===== src/rtl/hello_world.sv =====
// 4-bit ripple-carry adder (A+B+CIN) with registered sum/carry; HELLO_WORLD_INREG_EN adds an input flop stage.
// Latency 1 cycle (2 with HELLO_WORLD_INREG_EN); one result per cycle.
// No backpressure: a new operand set is accepted every cycle.
module hello_world (
  input  logic clk,
  input  logic rst_n,
  input  logic a0_pad_pad,
  input  logic a1_pad_pad,
  input  logic a2_pad_pad,
  input  logic a3_pad_pad,
  input  logic b0_pad_pad,
  input  logic b1_pad_pad,
  input  logic b2_pad_pad,
  input  logic b3_pad_pad,
  input  logic cin_pad_pad,
  output logic s0_final_output_outbuf_out,
  output logic s1_final_output_outbuf_out,
  output logic s2_final_output_outbuf_out,
  output logic s3_final_output_outbuf_out,
  output logic cout_final_output_outbuf_out
);

  typedef struct packed {
    logic [3:0] a;
    logic [3:0] b;
    logic       cin;
  } opnd_t;

  opnd_t      pad_opnd;
  opnd_t      add_opnd;
  logic [4:0] carry;
  logic [3:0] sum;
  logic [4:0] res_q;

  assign pad_opnd.a   = {a3_pad_pad, a2_pad_pad, a1_pad_pad, a0_pad_pad};
  assign pad_opnd.b   = {b3_pad_pad, b2_pad_pad, b1_pad_pad, b0_pad_pad};
  assign pad_opnd.cin = cin_pad_pad;

`ifdef HELLO_WORLD_INREG_EN
  always_ff @(posedge clk or negedge rst_n) begin
    if (!rst_n) begin
      add_opnd <= '0;
    end else begin
      add_opnd <= pad_opnd;
    end
  end
`else
  assign add_opnd = pad_opnd;
`endif

  // Explicit ripple chain so each bit maps to one full-adder cell.
  assign carry[0] = add_opnd.cin;

  for (genvar i = 0; i < 4; i++) begin : g_fa
    logic p;
    assign p          = add_opnd.a[i] ^ add_opnd.b[i];
    assign sum[i]     = p ^ carry[i];
    assign carry[i+1] = (add_opnd.a[i] & add_opnd.b[i]) | (carry[i] & p);
  end

  always_ff @(posedge clk or negedge rst_n) begin
    if (!rst_n) begin
      res_q <= '0;
    end else begin
      res_q <= {carry[4], sum};
    end
  end

  assign s0_final_output_outbuf_out   = res_q[0];
  assign s1_final_output_outbuf_out   = res_q[1];
  assign s2_final_output_outbuf_out   = res_q[2];
  assign s3_final_output_outbuf_out   = res_q[3];
  assign cout_final_output_outbuf_out = res_q[4];

endmodule


===== config.mk =====
export PLATFORM = asap7
export DESIGN_NAME = hello_world
export DESIGN_NICKNAME = d
export VERILOG_FILES = /design/src/rtl/hello_world.sv
export SDC_FILE = /design/constraint.sdc
export NUM_CORES = 1
export LEC_CHECK = 0
export BUFFER_PORTS_ARGS = -buffer_cell BUFx2_ASAP7_75t_R
export CAP_MARGIN = 20
export CORE_AREA = 1 1 5.1 5.3
export CORNER = BC
export CTS_CLUSTER_DIAMETER = 5
export CTS_CLUSTER_SIZE = 30
export DETAILED_ROUTE_END_ITERATION = 10
export DIE_AREA = 0 0 6.1 6.3
export PLACE_DENSITY = 0.5
export SETUP_SLACK_MARGIN = 2.0
export SYNTH_ARGS = -nofsm -noshare
export SYNTH_HDL_FRONTEND = slang
export SYNTH_SLANG_ARGS = --single-unit

===== constraint.sdc =====
# times in ps, capacitances in fF
create_clock -name clk -period 500 [get_ports clk]
set_clock_uncertainty 20 [all_clocks]
set_input_delay 50 -clock clk [delete_from_list [all_inputs] [get_ports clk]]
set_output_delay 50 -clock clk [all_outputs]
set_load 10 [all_outputs]

==> flow_summary.json, run 1 <==
{
  "p_int_uw": 34.4,
  "power_density_mw_per_mm2": 9300,
  "rsz0062_at_grt": "false",
  "cp-start-kind": "input port",
  "crit_buf_inv": 5,
  "start_util": 0.226,
  "core_area_um2": 16.4,
  "reg.largest.list": "res_q (5)",
  "cts_max_level": 1,
  "drtIter0Drc": 4,
  "synthesis.area_um2": 3.70,
  "clkSinkCount": 5,
  "postSynthAreaPerCell_um2": 0.161,
  "power_frac_comb": 0.404,
  "cts-resized-gates": 0,
  "slew_headroom": 0.853,
  "port_buffers": 15,
  "drv_cap": 0,
  "p_switching_uw": 23.4,
  "wl_per_cell_um": 0.610,
  "grt_pass1_wl_um": 84,
  "crit_path_end": "res_q[3]",
  "dieArea_um2": 38.4,
  "wl_m2_um": 9,
  "outcome": "finished, final reports clean",
  "setup-tns-final_ps": 0,
  "critPathTopFamily": "adder cells",
  "critical_path_class": "in -> reg",
  "largest_reg_flops": 5,
  "nets": 63,
  "crit_cells": 9,
  "finalCritPeriodShare": 0.431,
  "drc": 0,
  "num_io_pins": 16,
  "critPathMaxFanout": 1,
  "cts_tree": "done",
  "worstPathArrival_ps": 207,
  "synth_warnings": 1,
  "slowest_delay_ps": 44,
  "sequentialPowerShare": 0.315,
  "setup_viol": 0,
  "min_path_type": "in -> async",
  "synth_cell_type_count": 4,
  "period_minus_slack_ps": 215,
  "cts_made_buffers": 3,
  "crit_path_end_kind": "flip-flop",
  "hpwl_um": 46.5,
  "drv_slew": 0,
  "fmax_mhz": 4640,
  "holdWs_ps": 9.96,
  "tightest_slew_ps": 47.0,
  "post-cts-setup-buffer-count": 0,
  "clockRootBuffer": "BUFx2",
  "antenna_cells": 0,
  "grt.total_usage": 0.0197,
  "final_util": 0.379,
  "rows": 15,
  "wirelength_um": 47,
  "place_congestion": 0.460,
  "syn_to_final_growth_pct": 67.7,
  "vdd_drop_max_mv": 1.66,
  "crit_required_ps": 491,
  "cp_cell_sequence": "BUFx2 -> FAx1 -> INVx3 -> FAx1 -> INVx3 -> FAx1 -> INVx3 -> FAx1 -> INVx3",
  "grt-ovfl-total": 0,
  "viasPerCell": 2.75,
  "die_w_um": 6.10,
  "wl_m4_um": 8,
  "hold_viol": 0,
  "synthCells": 23,
  "ant_nets": 0,
  "clkTransAtPathRegs_ps": 9,
  "drive_gt1_frac": 0.702,
  "p_total_uw": 57.8,
  "power_leakage_uw": 0.00269,
  "pwr-share-clk": 0.281,
  "fp.dieH_um": 6.30,
  "startpoint": "b0_pad_pad",
  "crit_slowest_cell": "FAx1",
  "p_sw_frac": 0.405,
  "grt_max_degree": 6,
  "cts.path.max_buffers": 2,
  "largest_register": "res_q",
  "firstDrtPassIters": 2,
  "ys_seq_elements": 5,
  "grt_pass1_vias": 268,
  "via_count": 212,
  "ys_seq_area_frac": 0.512,
  "m3_length_um": 18
}
[worst min path at each step]
stage          cells past startpoint   from  endpoint
3_3_place_gp                       1  rst_n  res_q[0]
6_report                           2  rst_n  res_q[3]
3_5_place_dp                       1  rst_n  res_q[1]
5_1_grt                            2  rst_n  res_q[2]
2_1_floorplan                      0  rst_n  res_q[0]
4_1_cts                            2  rst_n  res_q[3]
[metal layers]
metal / global-route usage / part of all wire
M4: 0.00803 / 0.17
M6: 0 / 0
M5: 0.0435 / 0.23
M2: 0.0207 / 0.19
M3: 0.0285 / 0.38
M7: 0 / 0
[what timing repair did]
action,in CTS,in global routing
hold buffers,1,0
endpoints found under the setup margin,0,0
endpoints found under the hold margin,5,0
[power by group through the flow]
stage	Clock, uW	Combinational [uW]	Sequential (uW)
finish	16.2	23.3	18.2
floorplan	0	17.3	18.4
CTS	16.5	23.5	18.2
detailed placement	0	23.3	18.4
global route	17.3	24.2	18.2
global placement	0	23.3	18.4
[layout by cell type, fill, tap and decap left out]
cell	n
BUFx2	20
DFFASRHQNx1	5
FAx1	4
INVx3	13
TIEHIx1	5
[through the flow]
| step | instance area [um2] | cells | worst slack [ps] |
|---|---|---|---|
| 2_1_floorplan | 3.88 | 27 | 278 |
| 6_report | 6.21 | 77 | 285 |
| 4_1_cts | 6.21 | 77 | 283 |
| 3_3_place_gp | 5.85 | 72 | 257 |
| 5_1_grt | 6.21 | 77 | 279 |
| 3_5_place_dp | 5.85 | 72 | 257 |
[area by class of cell]
cell class,instances,area (um2)
Clock buffer,4,0.292
Inverter,13,0.948
Fill cell,91,10.2
Tap cell,30,0.875
Tie cell,5,0.219
Timing Repair Buffer,16,1.17
Sequential cell,5,1.90
Multi-Input combinational cell,4,0.816
[cells by family after synthesis]
| group | Yosys count | share of synthesized area |
|---|---|---|
| adder cells (fa/ha/maj) | 4 | 0.220 |
| other | 1 | 0.0118 |
| buffers and inverters | 13 | 0.256 |
| flip-flops | 5 | 0.512 |
[cells in the mapped netlist]
cell / n / area (um2)
INVx3: 13 / 0.948
FAx1: 4 / 0.816
DFFASRHQNx1: 5 / 1.90
TIEHIx1: 1 / 0.0437
Note: power is estimated with default switching activity, not from simulation.
==> run 2, diff against run 1 <==
- clock period: 500 -> 200 ps (I/O delays scaled with it)
==> run 2 against run 1 <==
  * Via count rose by 16%
  * Total power increased to 2.6 times the previous value
  * Clock power is 150% higher
  * Count of clock-buffer cells in the layout stayed put
  * Die area stayed put
  * First-iteration DRC count grew 25%
  * Worst setup slack worse by 270 ps
  * Final cell count up 12%
  * Global-route usage rose by 0.17 points
  * Final area grew 11%
==> flow_summary.json, run 2 (synthesis gave the netlist of run 1 again) <==
{
  "largest_register": "res_q",
  "place_congestion": 0.459,
  "setup_viol": 0,
  "power_density_mw_per_mm2": 21900,
  "crit_path_end": "res_q[3]",
  "slew_headroom": 0.854,
  "p_total_uw": 150,
  "grt-ovfl-total": 0,
  "min_path_type": "in -> async",
  "grt_pass1_wl_um": 98,
  "port_buffers": 15,
  "largest_reg_flops": 5,
  "drv_cap": 0,
  "cts.path.max_buffers": 2,
  "cp-start-kind": "input port",
  "fmax_mhz": 5380,
  "syn_to_final_growth_pct": 85.4,
  "period_minus_slack_ps": 186,
  "clkTransAtPathRegs_ps": 8,
  "power_leakage_uw": 0.00308,
  "viasPerCell": 2.86,
  "firstDrtPassIters": 2,
  "core_area_um2": 16.4,
  "cts_made_buffers": 3,
  "pre_cts_ws_ps": -13.4,
  "wirelength_um": 51,
  "fp.dieH_um": 6.30,
  "start_util": 0.226,
  "grt.total_usage": 0.0214,
  "grt_max_degree": 6,
  "drv_slew": 0,
  "num_io_pins": 16,
  "most-common-layout-cells": "BUFx2, INVx3, DFFASRHQNx1, TIEHIx1, FAx1",
  "drc": 0,
  "setup-tns-final_ps": 0,
  "vdd_drop_max_mv": 4.46,
  "crit_required_ps": 191,
  "grt_pass1_vias": 317,
  "drtIter0Drc": 5,
  "nets": 72,
  "wl_per_cell_um": 0.593,
  "dieArea_um2": 38.4,
  "antenna_cells": 0,
  "register_area_um2": 1.90,
  "reg.largest.list": "res_q (5)",
  "nFillCells": 91,
  "rsz0062_at_grt": "false",
  "startpoint": "b0_pad_pad",
  "holdWs_ps": 3.14,
  "rows": 15,
  "finalCritPeriodShare": 0.930,
  "layout_commonest_cell": "BUFx2",
  "hpwl_um": 47.2,
  "critical_path_class": "in -> reg",
  "drive_gt1_frac": 0.750,
  "cts_tree": "done",
  "cts_max_level": 1,
  "tightest_slew_ps": 46.6,
  "clkSinkCount": 5,
  "clockRootBuffer": "BUFx2",
  "setup_slack_ps": 14.0,
  "ant_nets": 0,
  "die_w_um": 6.10,
  "critPathMaxFanout": 1,
  "worstPathArrival_ps": 177,
  "outcome": "finished, final reports clean",
  "final_util": 0.419,
  "crit_path_end_kind": "flip-flop",
  "multi_input_area_um2": 0.816,
  "hold_viol": 0,
  "via_count": 246
}
run 2: cell count changes in the layout (fill, tap and decap cells not counted), sizes merged:
cell | previous run | this run
BUF | 20 | 29
run 2: layout make-up:
type	instances	area share
timing repair buffer	25	0.265
clock buffer	4	0.0425
tie	5	0.0318
inverter	13	0.138
multi-input combinational	4	0.119
sequential	5	0.276
tap	30	0.127
run 2: where the power goes:
group / total [uW] / internal (uW) / leakage [uW] / switching, uW
combinational: 64.4 / 23.6 / 0.00231 / 40.8
clock: 40.4 / 26.2 / 0.000174 / 14.3
sequential: 45.5 / 40.8 / 0.000596 / 4.71
total: 150 / 90.5 / 0.00308 / 59.8
run 2: per-layer routing:
metal	global-route usage	vias up	part of all wire	wire length [um]
M6	0	0	0	0
M2	0.0238	115	0.20	10
M5	0.0381	0	0.20	10
M4	0.00803	8	0.12	6
M3	0.0374	16	0.45	23
M1	-	107	-	-
M7	0	-	0	0
run 2: critical path, stage by stage:
cell and delay, ps:
BUFx2 13, FAx1 23, INVx3 8, FAx1 22
INVx3 8, FAx1 22, INVx3 8, FAx1 44
INVx3 8
run 2: per-stage QoR:
step	cells	cell area, um2
6_report	86	6.87
5_1_grt	86	6.87
4_1_cts	86	6.87
3_5_place_dp	72	5.85
3_3_place_gp	72	5.85
2_1_floorplan	27	3.88
run 2: how the worst min path moves through the flow:
| stage | start | endpoint | slack, ps | cells after the start |
|---|---|---|---|---|
| 2_1_floorplan | rst_n | res_q[0] | -17 | 0 |
| 3_3_place_gp | rst_n | res_q[0] | 0.2 | 1 |
| 3_5_place_dp | rst_n | res_q[0] | 0.2 | 1 |
| 4_1_cts | rst_n | res_q[3] | 3 | 4 |
| 5_1_grt | rst_n | res_q[2] | 3 | 4 |
| 6_report | rst_n | res_q[3] | 3 | 4 |
run 2: repair_timing:
| action | 4_1_cts | 5_1_grt |
|---|---|---|
| setup buffers | 0 | 0 |
| resized for setup | 0 | 0 |
| endpoints found under the hold margin | 10 | 0 |
| hold buffers | 10 | 0 |
==> run 3, diff against run 2 <==
- CORE_AREA: 1 1 5.1 5.3 -> 2 2 6.1 6.3
- DIE_AREA: 0 0 6.1 6.3 -> 0 0 8.1 8.3
- SETUP_SLACK_MARGIN: 2.0 -> 10.0
- clock period: 200 -> 180 ps (I/O delays scaled with it)
==> run 3 against run 2 <==
  * The flow now finishes with violations (negative hold slack)
  * Worst hold slack got worse by 9.6 ps
  * Non-clock buffer count decreased by 1
  * Total power increased by 13%
  * Wire length increased by 27%
  * Count of clock-buffer cells in the layout unchanged
  * Die area increased by 75%
  * Core utilization increased by 2.0 points
  * Sequential cell count unchanged
  * Final cell count decreased by 1.2%
  * Clock power increased by 12%
  * Sequential share of layout area decreased by 0.91 points
  * Via count increased by 3.7%
  * Highest routed layer unchanged
==> flow_summary.json, run 3 (synthesis gave the netlist of run 1 again) <==
{
  "cts_tree": "done",
  "critical_path_class": "in -> reg",
  "sequentialPowerShare": 0.298,
  "hold_viol": 1,
  "antenna_cells": 0,
  "multi_input_area_um2": 0.816,
  "firstDrtPassIters": 2,
  "grt_pass1_vias": 302,
  "via_count": 255,
  "cp-start-kind": "input port",
  "largest_reg_flops": 5,
  "hold_start": "a3_pad_pad",
  "cts_max_level": 1,
  "wl_per_cell_um": 0.765,
  "hpwl_um": 62.2,
  "port_buffers": 15,
  "post-cts-setup-buffer-count": 0,
  "power_leakage_uw": 0.00338,
  "dp.cells": 72,
  "clockRootBuffer": "BUFx2",
  "crit_path_end_kind": "flip-flop",
  "reg.largest.list": "res_q (5)",
  "p_switching_uw": 66.9,
  "layout_commonest_cell": "BUFx2",
  "violations": "negative hold slack",
  "clkSinkCount": 5,
  "finalCritPeriodShare": 0.999,
  "syn_to_final_growth_pct": 91.7,
  "min_path_type": "in -> reg",
  "fp.dieH_um": 8.30,
  "pwr-share-clk": 0.266,
  "fmax_mhz": 5560,
  "place_congestion": 0.465,
  "drtIter0Drc": 4,
  "most-common-layout-cells": "BUFx2, INVx3, DFFASRHQNx1, TIEHIx1, FAx1",
  "startpoint": "a0_pad_pad",
  "grt_max_degree": 6,
  "largest_register": "res_q",
  "crit_required_ps": 171,
  "num_io_pins": 16,
  "instances_no_fill": 85,
  "grt-ovfl-total": 0,
  "core_area_um2": 16.2,
  "clkTransAtPathRegs_ps": 9,
  "power_density_mw_per_mm2": 23900,
  "viasPerCell": 3.00,
  "drv_slew": 0,
  "p_sw_frac": 0.394,
  "vdd_drop_max_mv": 5.24,
  "start_util": 0.229,
  "rsz0062_at_grt": "true",
  "critPathMaxFanout": 1,
  "p_total_uw": 170,
  "ant_nets": 0,
  "power_frac_comb": 0.437,
  "register_area_um2": 1.90,
  "drc": 0,
  "cts_made_buffers": 3,
  "outcome": "finished with violations",
  "period_minus_slack_ps": 180,
  "grt.total_usage": 0.0165,
  "dieArea_um2": 67.2,
  "tightest_slew_ps": 46.4,
  "postCtsHoldBufs": 9,
  "wirelength_um": 65,
  "cts.path.max_buffers": 2,
  "nets": 71,
  "rows": 15,
  "drv_cap": 0,
  "drive_gt1_frac": 0.745,
  "grt_pass1_wl_um": 129,
  "final_util": 0.439,
  "nFillCells": 108,
  "holdWs_ps": -6.44,
  "p_int_uw": 103,
  "setup_viol": 0,
  "slew_headroom": 0.855,
  "setup-tns-final_ps": 0,
  "die_w_um": 8.10,
  "worstPathArrival_ps": 171
}
run 3: cell count changes in the layout (fill, tap and decap cells not counted), sizes merged:
cell	previous run	this run
BUF	29	28
run 3: metal layers:
metal,wire length (um),part of all wire,GRT usage,vias to the layer above
M2,19,0.29,0.0286,122
M7,0,0,0,-
M5,13,0.20,0.0255,0
M6,0,0,0,0
M3,21,0.32,0.0223,19
M1,-,-,-,105
M4,10,0.15,0.00840,9
run 3: path summary, 6_finish.rpt:
path,endpoint,slack [ps],depth (start not counted)
min,res_q[3],-6,3
max in group asynchronous,res_q[0],128,4
min in group asynchronous,res_q[3],0.7,4
max,res_q[3],0.2,9
run 3: power by group through the flow:
stage	combinational, uW	clock (uW)	sequential, uW
2_1_floorplan	48.1	0	51.1
3_3_place_gp	65.2	0	51.2
3_5_place_dp	65.4	0	51.2
4_1_cts	74.2	45.8	50.6
5_1_grt	77.5	49.0	50.8
6_report	74.2	45.1	50.6
run 3: critical path, cell delays in order:
cell     delay [ps]
BUFx12f          10
FAx1             22
INVx3             8
FAx1             22
INVx3             8
FAx1             22
INVx3             9
FAx1             44
INVx3             8
run 3: final cells by class:
| type | instances | area share |
|---|---|---|
| inverter | 13 | 0.133 |
| tap | 30 | 0.123 |
| sequential | 5 | 0.267 |
| multi-input combinational | 4 | 0.115 |
| clock buffer | 4 | 0.0411 |
| timing repair buffer | 24 | 0.290 |
| tie | 5 | 0.0308 |
run 3: metrics by stage:
stage / worst slack (ps) / instance area [um2]
after detailed placement: -31.6 / 5.85
after global routing: -4.88 / 7.10
after global placement: -30.3 / 5.85
after floorplan: -9.95 / 3.88
final: 0.215 / 7.10
after CTS: -4.64 / 6.98
run 3: repair_timing:
| action | 4_1_cts | 5_1_grt |
|---|---|---|
| pin swaps | 4 | 3 |
| endpoints found under the setup margin | 1 | 1 |
| endpoints found under the hold margin | 10 | 1 |
| resized for setup | 8 | 1 |
